**src/rtl/video_timing_gen.sv**
```systemverilog
// ============================================================================
// video_timing_gen : raster counters, active-area decode and delayed
//                    HDMI/DVI sync / data-enable for the text pixel pipeline
// Revision 1.0
// ============================================================================
`default_nettype none

module video_timing_gen #(
  parameter int H_ACTIVE   = 640,
  parameter int H_FP       = 16,
  parameter int H_SYNC     = 96,
  parameter int H_BP       = 48,
  parameter int V_ACTIVE   = 480,
  parameter int V_FP       = 10,
  parameter int V_SYNC     = 2,
  parameter int V_BP       = 33,
  parameter int HSYNC_POL  = 0,
  parameter int VSYNC_POL  = 0,
  parameter int PIPE_DELAY = 4
) (
  input  logic       clk_pixel,
  input  logic       rst_n,
  input  logic       enable,
  output logic       video_active,
  output logic [9:0] pixel_x,
  output logic [9:0] pixel_y,
  output logic       line_start,
  output logic       frame_start,
  output logic       hsync_o,
  output logic       vsync_o,
  output logic       de_o
);

  localparam int H_TOTAL = H_ACTIVE + H_FP + H_SYNC + H_BP;
  localparam int V_TOTAL = V_ACTIVE + V_FP + V_SYNC + V_BP;

  // 11-bit constants so a sync window ending exactly at 1024 still compares correctly
  localparam logic [10:0] H_LAST   = 11'(H_TOTAL - 1);
  localparam logic [10:0] V_LAST   = 11'(V_TOTAL - 1);
  localparam logic [10:0] HA_END   = 11'(H_ACTIVE);
  localparam logic [10:0] VA_END   = 11'(V_ACTIVE);
  localparam logic [10:0] HS_START = 11'(H_ACTIVE + H_FP);
  localparam logic [10:0] HS_STOP  = 11'(H_ACTIVE + H_FP + H_SYNC);
  localparam logic [10:0] VS_START = 11'(V_ACTIVE + V_FP);
  localparam logic [10:0] VS_STOP  = 11'(V_ACTIVE + V_FP + V_SYNC);
  localparam logic        HS_ACT   = (HSYNC_POL != 0);
  localparam logic        VS_ACT   = (VSYNC_POL != 0);

  if (H_TOTAL > 1024 || V_TOTAL > 1024 || PIPE_DELAY < 0 || PIPE_DELAY > 15) begin : g_bad_params
    $error("video_timing_gen: totals must be <= 1024 and PIPE_DELAY within 0..15");
  end

  logic [9:0] x_q, x_d, y_q, y_d;
  logic       va_q, va_d, hs_q, hs_d, vs_q, vs_d;
  logic       ls_q, ls_d, fs_q, fs_d;

  // Every registered output is decoded from the next counter values so all agree in one cycle.
  always_comb begin
    x_d = x_q;
    y_d = y_q;
    if (enable) begin
      if ({1'b0, x_q} == H_LAST) begin
        x_d = '0;
        y_d = ({1'b0, y_q} == V_LAST) ? '0 : y_q + 10'd1;
      end else begin
        x_d = x_q + 10'd1;
      end
    end
    va_d = ({1'b0, x_d} < HA_END) && ({1'b0, y_d} < VA_END);
    hs_d = (({1'b0, x_d} >= HS_START) && ({1'b0, x_d} < HS_STOP)) ? HS_ACT : ~HS_ACT;
    vs_d = (({1'b0, y_d} >= VS_START) && ({1'b0, y_d} < VS_STOP)) ? VS_ACT : ~VS_ACT;
    ls_d = enable && (x_d == '0);
    fs_d = enable && (x_d == '0) && (y_d == '0);
  end

  always_ff @(posedge clk_pixel or negedge rst_n) begin
    if (!rst_n) begin
      x_q  <= '0;
      y_q  <= '0;
      va_q <= 1'b0;
      hs_q <= ~HS_ACT;
      vs_q <= ~VS_ACT;
      ls_q <= 1'b0;
      fs_q <= 1'b0;
    end else begin
      ls_q <= ls_d;
      fs_q <= fs_d;
      if (enable) begin
        x_q  <= x_d;
        y_q  <= y_d;
        va_q <= va_d;
        hs_q <= hs_d;
        vs_q <= vs_d;
      end
    end
  end

  assign pixel_x      = x_q;
  assign pixel_y      = y_q;
  assign video_active = va_q;
  assign line_start   = ls_q;
  assign frame_start  = fs_q;

  if (PIPE_DELAY == 0) begin : g_no_delay
    assign hsync_o = hs_q;
    assign vsync_o = vs_q;
    assign de_o    = va_q;
  end else begin : g_delay
    // Stage k holds {hsync, vsync, de} from k+1 enabled cycles ago.
    logic [2:0] dly_q [PIPE_DELAY];

    always_ff @(posedge clk_pixel or negedge rst_n) begin
      if (!rst_n) begin
        for (int k = 0; k < PIPE_DELAY; k++) dly_q[k] <= {~HS_ACT, ~VS_ACT, 1'b0};
      end else if (enable) begin
        dly_q[0] <= {hs_q, vs_q, va_q};
        for (int k = 1; k < PIPE_DELAY; k++) dly_q[k] <= dly_q[k-1];
      end
    end

    assign {hsync_o, vsync_o, de_o} = dly_q[PIPE_DELAY-1];
  end

endmodule

`default_nettype wire

```
**config.mk**
```make
export PLATFORM = asap7
export DESIGN_NAME = video_timing_gen
export DESIGN_NICKNAME = d
export VERILOG_FILES = /design/src/rtl/video_timing_gen.sv
export SDC_FILE = /design/constraint.sdc
export NUM_CORES = 1
export LEC_CHECK = 0
export ABC_CLOCK_PERIOD_IN_PS = 1390
export BUFFER_PORTS_ARGS = -buffer_cell BUFx2_ASAP7_75t_R
export CAP_MARGIN = 20
export CORE_MARGIN = 1.5
export CORE_UTILIZATION = 50
export CORNER = WC
export DETAILED_ROUTE_END_ITERATION = 10
export PLACE_DENSITY_LB_ADDON = 0.1
export RECOVER_POWER = 100
export SKIP_CTS_REPAIR_TIMING = 1
export SLEW_MARGIN = 20
export SYNTH_ARGS = -nofsm -noshare
export SYNTH_HDL_FRONTEND = slang
export SYNTH_SLANG_ARGS = --single-unit
```
**constraint.sdc**
```tcl
# times in ps, capacitances in fF
create_clock -name clk_pixel -period 1390 [get_ports clk_pixel]
set_input_delay 139 -clock clk_pixel [delete_from_list [all_inputs] [get_ports clk_pixel]]
set_output_delay 139 -clock clk_pixel [all_outputs]
set_load 1 [all_outputs]
```
== Yosys cells after proc, flatten, opt, wreduce, memory -nomap -nowiden ==
Cells that the tools add are included.

* Bits in registers: 37
* Bits in latches: 0
* RAM bits: 0
* Bits in read-only memories: 0
* Input port bits: 3
* Output and inout port bits: 26
* Logic and storage cells: 35
* Memories kept: 0

* Add/sub/neg operators: 2
* Multiply operators: 0
* Divide/modulo/power cells: 0
* Magnitude comparators: 6
* Eq/ne operators: 2
* Shift-type cells: 0
* Mux-type cells: 7
* Bitwise operators: 0
* Reductions and logical operators: 7

{| class="wikitable"
|+ Operators with widths
! kind !! count
|-
| $mux W10 || 5
|-
| $add A10 B1 Y10 const B || 2
|-
| $eq A10 B10 Y1 const B || 2
|-
| $logic_not A10 Y1 || 2
|-
| $lt A10 B10 Y1 const B || 2
|-
| $lt A10 B9 Y1 const B || 2
|-
| $ge A10 B10 Y1 const B || 1
|-
| $ge A10 B9 Y1 const B || 1
|-
| $logic_and A1 B1 Y1 || 5
|-
| $mux W1 || 2
|}

== Longest topological paths before layout ==
Gate-level depths: netlist (run 1).

* Depth in word-level cells: 7
* Mapped depth: 7
* Depth with buffers taken out: 6

== Worst setup path after synthesis (run 1) ==
No wires, ideal clock.

* Path type: input-to-reg
* From: in enable
* To: reg fs_q (netlist: frame_start)
* Library setup time: 36.8 ps
* Arrival: 503.8 ps
* Data required time: 1353.2 ps
* Slack: 849.3 ps
* Stages on the path: 7
* Path buffers: 1
* Cell sequence: INVx2 -> OR5x1 -> BUFx6f -> OR5x2 -> XNOR2x2 -> AND4x1 -> AND5x1

* Word-level cells in the longest chain between the ends: 4
* Elaborated cells on any way between the ends: 6
* Classes of those cells: mux: 2; reduce/logical: 4

{| class="wikitable"
|+ RTL lines
! item !! RTL line !! text
|-
| start: declaration || 23 || <nowiki>input logic enable,</nowiki>
|-
| $mux W10 || 61 || <nowiki>if (enable) begin</nowiki>
|-
| $logic_not A10 Y1 || 73 || <nowiki>fs_d = enable && (x_d == '0) && (y_d == '0);</nowiki>
|-
| $logic_and A1 B1 Y1 || 73 ||
|-
| $logic_and A1 B1 Y1 (*) || 73 ||
|-
| via fs_d || 55 || <nowiki>logic ls_q, ls_d, fs_q, fs_d;</nowiki>
|-
| end signal: assignment || 87 || <nowiki>fs_q <= fs_d;</nowiki>
|-
| end: declaration || 55 ||
|}

Mark *: on every way through the listed nets, which the timed path passes. The rest lies on a longest branch.
A chain may end at the register's enable or synchronous reset.

== Final worst setup path (run 1) ==
Ends and elaborated chain as after synthesis.

==> results.py, run 1 <==
metrics = {
    "cts": {
        "numCtsBuffers": 5,
        "cts_root_buf": "BUFx2",
        "clk_path_buf_depth": 2,
        "cts_sinks": 37,
        "cts-htree-levels": 2,
        "cts_tree": "built",
        "clk_latency_ps": 81,
        "path_clk_slew_ps": 54,
    },
    "setup_path": {
        "critPathMaxFanout": 22,
        "rr_startpoint": "pixel_x[0]",
        "r2r_slack_ps": 810,
        "critPathKind": "input port to flip-flop",
        "required_ps": 1439,
        "cp-startpoint": "enable",
        "crit_path_end_kind": "flip-flop",
        "cp.arrival_ps": 726,
        "cp_cell_sequence": "BUFx2 -> INVx1 -> OR5x1 -> OR5x2 -> XNOR2x2 -> AND4x1 -> AND5x1",
        "cp_num_buf_inv": 2,
        "slowest_stage": "OR5x1",
        "rr_worst_depth": 6,
        "reg2reg_to": "frame_start",
        "cpPeakStageDelay_ps": 138,
        "cp.depth": 7,
        "critPathTopFamily": "simple AND/OR/NAND/NOR gates",
        "startpoint_type": "input port",
        "crit_path_end": "frame_start",
    },
    "placement": {
        "gp_congestion": 0.550,
        "hpwl_um": 390,
        "portBuffers": 28,
    },
    "logic_synthesis": {
        "async_flop_share_pct": 100,
        "ys_top_cells_by_area": "DFFASRHQNx1 (47%), INVx1 (5.6%), XNOR2x2 (5.4%)",
        "yosys.area.top_type": "DFFASRHQNx1",
        "ys_types": 31,
        "ys.flop_type": "DFFASRHQNx1",
        "yosysSeqAreaShare_pct": 47.4,
        "synth_seq_cells": 37,
        "synth_area_per_cell_um2": 0.144,
        "netlist_area_um2": 29.6,
        "synthCells": 206,
        "ys_warn_count": 1,
        "synth.top_cell.area_share_pct": 47.4,
    },
    "drt": {
        "drc": 0,
        "via_count": 2095,
        "viasPerCell": 6.39,
        "drt_first_pass_iters": 2,
        "routed_wl_um": 516,
        "post_drt_wl_per_cell_um": 1.57,
        "drt_iter0_markers": 29,
        "ant_nets": 0,
    },
    "final_layout": {
        "nets": 274,
        "area_growth_pct": 18.0,
        "antenna_cells": 0,
        "layout_commonest_cell": "INVx1",
        "layout_common_cells": "INVx1 (39), DFFASRHQNx1 (37), TIEHIx1 (37), BUFx2 (35), NAND2x1 (16)",
        "drive_gt1_share_pct": 32.0,
    },
    "global_route": {
        "grt_max_degree": 28,
        "grt_usage_pct": 5.85,
        "grt_pass1_vias": 1829,
        "grt_pass1_wl_um": 859,
        "grt_overflow_total": 0,
    },
    "timing": {
        "period_share_pct": 48.7,
        "report.final.slew_viol_count": 0,
        "hold_viol_final": 0,
        "slew_headroom_pct": 33.1,
        "setup_viol": 0,
        "finClkSkew_ps": 9.38,
        "fmax_mhz": 1480,
        "worst_pin_slew_ps": 214,
        "min_period_ps": 677,
        "rsz0062_at_grt": "no",
        "setup-tns-final_ps": 0,
    },
    "job": {
        "max-cap-violations": 0,
    },
    "die": {
        "dieHeight_um": 10.7,
        "ioPinCount": 29,
        "dieWidth_um": 10.7,
        "start_util_pct": 51.1,
        "core_um2": 58.0,
        "row_count": 28,
        "dieArea_um2": 114,
    },
    "power": {
        "p_per_area_nw_per_um2": 1690,
        "p_leak_nw": 337,
        "ir_drop_v": 0.000407,
        "p_total_w": 0.0000589,
    },
    "status": {
        "status": "finished clean",
    },
    "worst_hold_path": {
        "hold_path.class": "input port to asynchronous set/reset pin",
    },
}
## worst register-to-register path, stage delays in order (launching register included)
cell         delay [ps]
DFFASRHQNx1         124
OR2x2                49
OR5x1               121
OR5x2                99
XNOR2x2              49
AND4x1               46
AND5x1               62
## synth_stat cells (6+ instances only)
cell and instances:
AND3x1 9, INVx1 38, OR2x2 6, AOI21x1 6, XNOR2x2 10, AO21x1 6
NAND2x1 16, AND2x2 11, OA21x2 8, AND4x1 7, DFFASRHQNx1 37, NOR2x1 6
## power breakdown
part	internal, W	switching, W	leakage (nW)	total [W]
clock	0.00000406	0.00000837	8.49	0.0000124
combinational	0.00000918	0.00000874	232	0.0000182
sequential	0.0000246	0.00000354	96.5	0.0000283
total	0.0000379	0.0000206	337	0.0000589
## routing by layer
metal	up-vias	global-route usage (%)	wire length, µm
M6	0	0	0
M7	-	0	0
M4	21	2.69	56
M2	1154	14.0	209
M3	139	10.5	239
M1	781	-	-
M5	0	1.63	11
## area by class of cell
class | count | area [µm²]
Clock buffer | 6 | 0.437
Clock inverter | 2 | 0.175
Fill cell | 333 | 23.0
Inverter | 40 | 1.76
Multi-Input combinational cell | 121 | 13.2
Sequential cell | 37 | 14.0
Tap cell | 56 | 1.63
Tie cell | 37 | 1.62
Timing Repair Buffer | 29 | 2.11
## how the worst min path moves through the flow
| stage | start | end | slack, ps | cells after the start |
|---|---|---|---|---|
| global route | rst_n | pixel_y[7] | 46 | 1 |
| finish | rst_n | pixel_x[5] | 51 | 1 |
| global placement | g_delay.dly_q[6] | g_delay.dly_q[6] | 82 | 1 |
| detailed placement | g_delay.dly_q[6] | g_delay.dly_q[6] | 83 | 1 |
| CTS | rst_n | pixel_y[8] | 49 | 1 |
| floorplan | g_delay.dly_q[6] | g_delay.dly_q[6] | 79 | 1 |
## metrics by stage
| stage | instances | instance area, µm² | worst slack, ps | utilization [%] | hold WS [ps] |
|---|---|---|---|---|---|
| 2_1_floorplan | 242 | 31.2 | 849 | - | 79.4 |
| 3_3_place_gp | 320 | 34.3 | 673 | 59.2 | 82.3 |
| 3_5_place_dp | 320 | 34.3 | 667 | 59.2 | 82.8 |
| 4_1_cts | 328 | 34.9 | 756 | 60.3 | 49.1 |
| 5_1_grt | 328 | 34.9 | 700 | 60.3 | 46.5 |
| 6_report | 328 | 34.9 | 713 | 60.3 | 51.3 |
## cells by family after synthesis
logic type / share of synthesized area (%)
AOI/OAI and AO/OA: 13.1
DFF: 47.4
other: 0.148
xor gates and xnor gates: 5.42
and+or+nand+nor: 25.9
buffers and inverters: 8.03
Power figures use the tool's default switching activity.
==> inputs of run 2 (changes only) <==
- ABC_CLOCK_PERIOD_IN_PS: 1390 -> 640
- clock period: 1390 -> 640 ps (I/O delays scaled with it)
==> run 2 against run 1 <==
Effect of this change:
- hold slack got worse by 40 ps
- wire length up 3.7%
- clock skew shrank 0.89 ps
- sequential power rose by 120%
==> results.py, run 2 (synthesized netlist as in run 1, its figures left out) <==
metrics = {
    "global_route": {
        "grt_max_degree": 23,
        "grt_usage_pct": 5.97,
        "grt_overflow_total": 0,
        "grt_pass1_vias": 1821,
        "grt_pass1_wl_um": 865,
    },
    "timing": {
        "fin_ws_ps": 84.5,
        "report.final.slew_viol_count": 0,
        "slew_headroom_pct": 53.8,
        "min_period_ps": 555,
        "rsz0062_at_grt": "no",
        "finClkSkew_ps": 8.49,
        "worst_pin_slew_ps": 148,
        "setup-tns-final_ps": 0,
        "period_share_pct": 86.8,
        "hold_viol_final": 0,
        "setup_viol": 0,
        "fmax_mhz": 1800,
    },
    "setup_path": {
        "cp.arrival_ps": 608,
        "cp_num_buf_inv": 0,
        "startpoint_type": "flip-flop",
        "slowest_stage": "DFFASRHQNx1",
        "critPathMaxFanout": 7,
        "required_ps": 692,
        "cpPeakStageDelay_ps": 123,
        "critPathTopFamily": "simple AND/OR/NAND/NOR gates",
        "critPathKind": "flip-flop to flip-flop",
        "cp_cell_sequence": "OR2x2 -> OR5x1 -> OR5x2 -> XNOR2x2 -> AND4x1 -> AND5x1",
        "crit_path_end_kind": "flip-flop",
    },
    "cts": {
        "path_clk_slew_ps": 59,
        "cts_root_buf": "BUFx2",
        "clk_path_buf_depth": 2,
        "clk_latency_ps": 80,
        "cts_tree": "built",
        "cts-htree-levels": 2,
        "cts_sinks": 37,
        "numCtsBuffers": 5,
    },
    "drt": {
        "routed_wl_um": 535,
        "drt_iter0_markers": 40,
        "ant_nets": 0,
        "drc": 0,
        "via_count": 2034,
        "drt_first_pass_iters": 5,
        "post_drt_wl_per_cell_um": 1.61,
        "viasPerCell": 6.11,
    },
    "power": {
        "power.switching_w": 0.0000461,
        "p_sw_share_pct": 34.6,
        "power_frac_comb_pct": 29.9,
        "p_per_area_nw_per_um2": 3760,
        "p_clk_share_pct": 24.2,
        "p_int_w": 0.0000868,
        "power.share.sequential_pct": 45.9,
        "p_leak_nw": 347,
        "ir_drop_v": 0.00107,
    },
    "final_layout": {
        "drive_gt1_share_pct": 33.2,
        "antenna_cells": 0,
        "area_growth_pct": 19.7,
        "nets": 279,
        "layout_common_cells": "INVx1 (39), BUFx2 (39), DFFASRHQNx1 (37), TIEHIx1 (37), NAND2x1 (16)",
        "fin_util_pct": 61.2,
    },
    "die": {
        "core_um2": 58.0,
        "start_util_pct": 51.1,
        "row_count": 28,
        "dieArea_um2": 114,
        "dieWidth_um": 10.7,
        "ioPinCount": 29,
        "dieHeight_um": 10.7,
    },
    "placement": {
        "gp_congestion": 0.544,
        "portBuffers": 28,
        "hpwl_um": 414,
        "dp_slack_ps": 91.8,
    },
    "job": {
        "max-cap-violations": 0,
    },
    "worst_hold_path": {
        "hold_path.class": "input port to asynchronous set/reset pin",
    },
    "status": {
        "status": "finished clean",
    },
}
run 2: metal layers:
metal / track usage, % / vias to the layer above / wire length, µm
M7: 0 / - / 0
M6: 0 / 0 / 0
M5: 1.63 / 0 / 14
M4: 2.73 / 20 / 51
M3: 11.1 / 100 / 251
M2: 13.8 / 1123 / 217
M1: - / 791 / -
run 2: worst register-to-register path, delay by kind of cell, from the launching register on:
family / cells / stage delay [ps]
DFF: 1 / 123
and+or+nand+nor: 5 / 356
xor gates and xnor gates: 1 / 49
run 2: power groups by stage:
stage / combinational [W] / sequential, W / clock, W
2_1_floorplan: 0.0000299 / 0.0000615 / 0
3_5_place_dp: 0.0000400 / 0.0000626 / 0
5_1_grt: 0.0000423 / 0.0000619 / 0.0000347
6_report: 0.0000398 / 0.0000612 / 0.0000323
3_3_place_gp: 0.0000399 / 0.0000625 / 0
4_1_cts: 0.0000402 / 0.0000612 / 0.0000329
run 2: layout make-up:
type,instances,area (µm²)
well taps,56,1.63
repair buffers,34,2.48
tie cells,37,1.62
clock buffers,6,0.569
flip-flops and latches,37,14.0
multi-input cells,121,13.2
fillers,355,22.5
inverters,40,1.76
clock inverters,2,0.204
run 2: worst paths after layout:
path / from / to / slack (ps) / cells after the start
hold / removal: rst_n / pixel_y[9] / 11 / 2
setup reg to reg: pixel_x[0] / frame_start / 85 / 6
min in group clk_pixel: enable / de_o / 36 / 3
hold reg to reg: g_delay.dly_q[6] / g_delay.dly_q[6] / 81 / 1
setup / recovery: pixel_x[0] / frame_start / 85 / 6
max in group asynchronous: rst_n / g_delay.dly_q[9] / 474 / 3
run 2: metrics by stage:
stage	area (µm²)	instances	hold slack, ps	power (W)
after detailed placement	34.6	324	83.0	0.000103
after global placement	34.6	324	82.4	0.000102
after CTS	35.4	332	-11.7	0.000134
after floorplan	31.2	242	21.2	0.0000914
after global routing	35.5	333	7.18	0.000139
final	35.5	333	11.1	0.000133
==> inputs of run 3 (changes only) <==
==> constraint.sdc (replaced) <==
# times in ps, capacitances in fF
create_clock -name clk_pixel -period 640 [get_ports clk_pixel]
set_input_delay 0 -clock clk_pixel [delete_from_list [all_inputs] [get_ports clk_pixel]]
set_output_delay 0 -clock clk_pixel [all_outputs]
set_load 1 [all_outputs]
==> run 3 against run 2 <==
Effect of this change:
- via count increased by 3.6%
- sequential power barely moved
- critical path type unchanged
- worst setup slack got worse by 7.2 ps
- clock-buffer cell count is the same
- register-to-register slack lost 7 ps
- power decreased by 3.1%
- wire length rose by 3.6%
==> results.py, run 3 (synthesized netlist as in run 1, its figures left out) <==
metrics = {
    "final_layout": {
        "nets": 282,
        "fin_util_pct": 61.3,
        "n_fill_cell": 353,
        "drive_gt1_share_pct": 33.9,
        "area_growth_pct": 19.9,
        "layout_commonest_cell": "BUFx2",
        "layout_common_cells": "BUFx2 (43), INVx1 (39), DFFASRHQNx1 (37), TIEHIx1 (37), NAND2x1 (16)",
        "layoutNonFillerInstCount": 336,
        "antenna_cells": 0,
    },
    "setup_path": {
        "critPathMaxFanout": 7,
        "startpoint_type": "flip-flop",
        "cp.arrival_ps": 612,
        "slowest_stage": "DFFASRHQNx1",
        "rr_startpoint": "pixel_x[0]",
        "crit_path_end_kind": "flip-flop",
        "critPathKind": "flip-flop to flip-flop",
        "critPathTopFamily": "simple AND/OR/NAND/NOR gates",
        "cp_num_buf_inv": 0,
        "required_ps": 690,
        "cp_cell_sequence": "OR2x2 -> OR5x1 -> OR5x2 -> XNOR2x2 -> AND4x1 -> AND5x1",
        "cp-startpoint": "pixel_x[0]",
        "cpPeakStageDelay_ps": 125,
    },
    "timing": {
        "hold_viol_final": 0,
        "finClkSkew_ps": 11.3,
        "setup_viol": 0,
        "report.final.slew_viol_count": 0,
        "setup-tns-final_ps": 0,
        "min_period_ps": 563,
        "rsz0062_at_grt": "no",
        "period_share_pct": 87.9,
        "slew_headroom_pct": 51.7,
        "fmax_mhz": 1780,
        "worst_pin_slew_ps": 155,
    },
    "cts": {
        "numCtsBuffers": 5,
        "cts-htree-levels": 2,
        "cts_tree": "built",
        "path_clk_slew_ps": 61,
        "clk_latency_ps": 81,
        "cts_sinks": 37,
        "cts_root_buf": "BUFx2",
        "clk_path_buf_depth": 2,
    },
    "status": {
        "status": "finished clean",
    },
    "global_route": {
        "grt_pass1_wl_um": 890,
        "grt_usage_pct": 6.13,
        "grt_max_degree": 24,
        "grt_overflow_total": 0,
        "grt_pass1_vias": 1846,
    },
    "drt": {
        "viasPerCell": 6.27,
        "wl_m2_um": 223,
        "ant_nets": 0,
        "drt_iter0_markers": 25,
        "m4_length_um": 54,
        "drc": 0,
        "post_drt_wl_per_cell_um": 1.65,
        "via_count": 2107,
        "drt_first_pass_iters": 2,
        "wl_m3_um": 264,
        "routed_wl_um": 554,
    },
    "die": {
        "row_count": 28,
        "core_um2": 58.0,
        "start_util_pct": 51.1,
        "ioPinCount": 29,
        "dieWidth_um": 10.7,
        "dieArea_um2": 114,
        "dieHeight_um": 10.7,
    },
    "worst_hold_path": {
        "worstHoldStart": "enable",
        "hold_path.class": "input port to flip-flop",
    },
    "placement": {
        "gp_congestion": 0.552,
        "dp.cells": 323,
        "hpwl_um": 409,
        "portBuffers": 28,
    },
    "power": {
        "p_leak_nw": 346,
        "p_per_area_nw_per_um2": 3640,
        "ir_drop_v": 0.000887,
    },
    "job": {
        "max-cap-violations": 0,
    },
}
==> run 3: changes by cell type in the layout (fill, tap and decap cells not counted) <==
cell	delta
BUFx2	+4
BUFx10	-1
INVx3	+1
INVx4	-1
INVx5	+1
INVx6	-1
==> run 3: report_power, final <==
group,switching (W),leakage (nW),internal [W]
logic,0.0000195,241,0.0000204
clock network,0.0000188,8.49,0.00000884
registers,0.00000766,96.5,0.0000535
==> run 3: metal layers <==
| metal | part of all wire [%] | vias to the layer above | track usage [%] |
|---|---|---|---|
| M1 | - | 797 | - |
| M2 | 40 | 1173 | 14.1 |
| M3 | 48 | 118 | 11.7 |
| M4 | 9.7 | 19 | 2.76 |
| M5 | 2.0 | 0 | 1.45 |
| M6 | 0 | 0 | 0 |
| M7 | 0 | - | 0 |
==> run 3: layout make-up <==
| type | instances | area [µm²] | share of cell area (%) |
|---|---|---|---|
| Clock buffer | 6 | 0.437 | 1.23 |
| Sequential cell | 37 | 14.0 | 39.5 |
| Timing Repair Buffer | 37 | 2.70 | 7.59 |
| Multi-Input combinational cell | 121 | 13.2 | 37.1 |
| Inverter | 40 | 1.76 | 4.97 |
| Tap cell | 56 | 1.63 | 4.60 |
| Tie cell | 37 | 1.62 | 4.56 |
| Clock inverter | 2 | 0.175 | 0.493 |
==> run 3: worst paths after layout <==
kind,cells after the start,to,slack [ps]
max,6,frame_start,77
min,4,vsync_o,12
max reg2reg,6,frame_start,77
min reg2reg,1,g_delay.dly_q[6],81
max in group asynchronous,5,vsync_o,530
min in group asynchronous,5,g_delay.dly_q[3],18
==> run 3: worst reg2reg max path, stage delays in order, from the launching register on <==
cell	delay (ps)
DFFASRHQNx1	125
OR2x2	49
OR5x1	108
OR5x2	95
XNOR2x2	48
AND4x1	45
AND5x1	61
==> run 3: through the flow <==
step | total power [W] | instance area (µm²) | worst slack, ps | hold WS [ps]
finish | 0.000129 | 35.5 | 77.3 | 11.7
global placement | 0.000103 | 34.6 | 98.1 | 35.3
CTS | 0.000130 | 35.2 | 78.7 | -66.0
detailed placement | 0.000103 | 34.6 | 94.7 | 36.9
global route | 0.000134 | 35.5 | 69.8 | 10.3
floorplan | 0.0000914 | 31.2 | 104 | -42.8
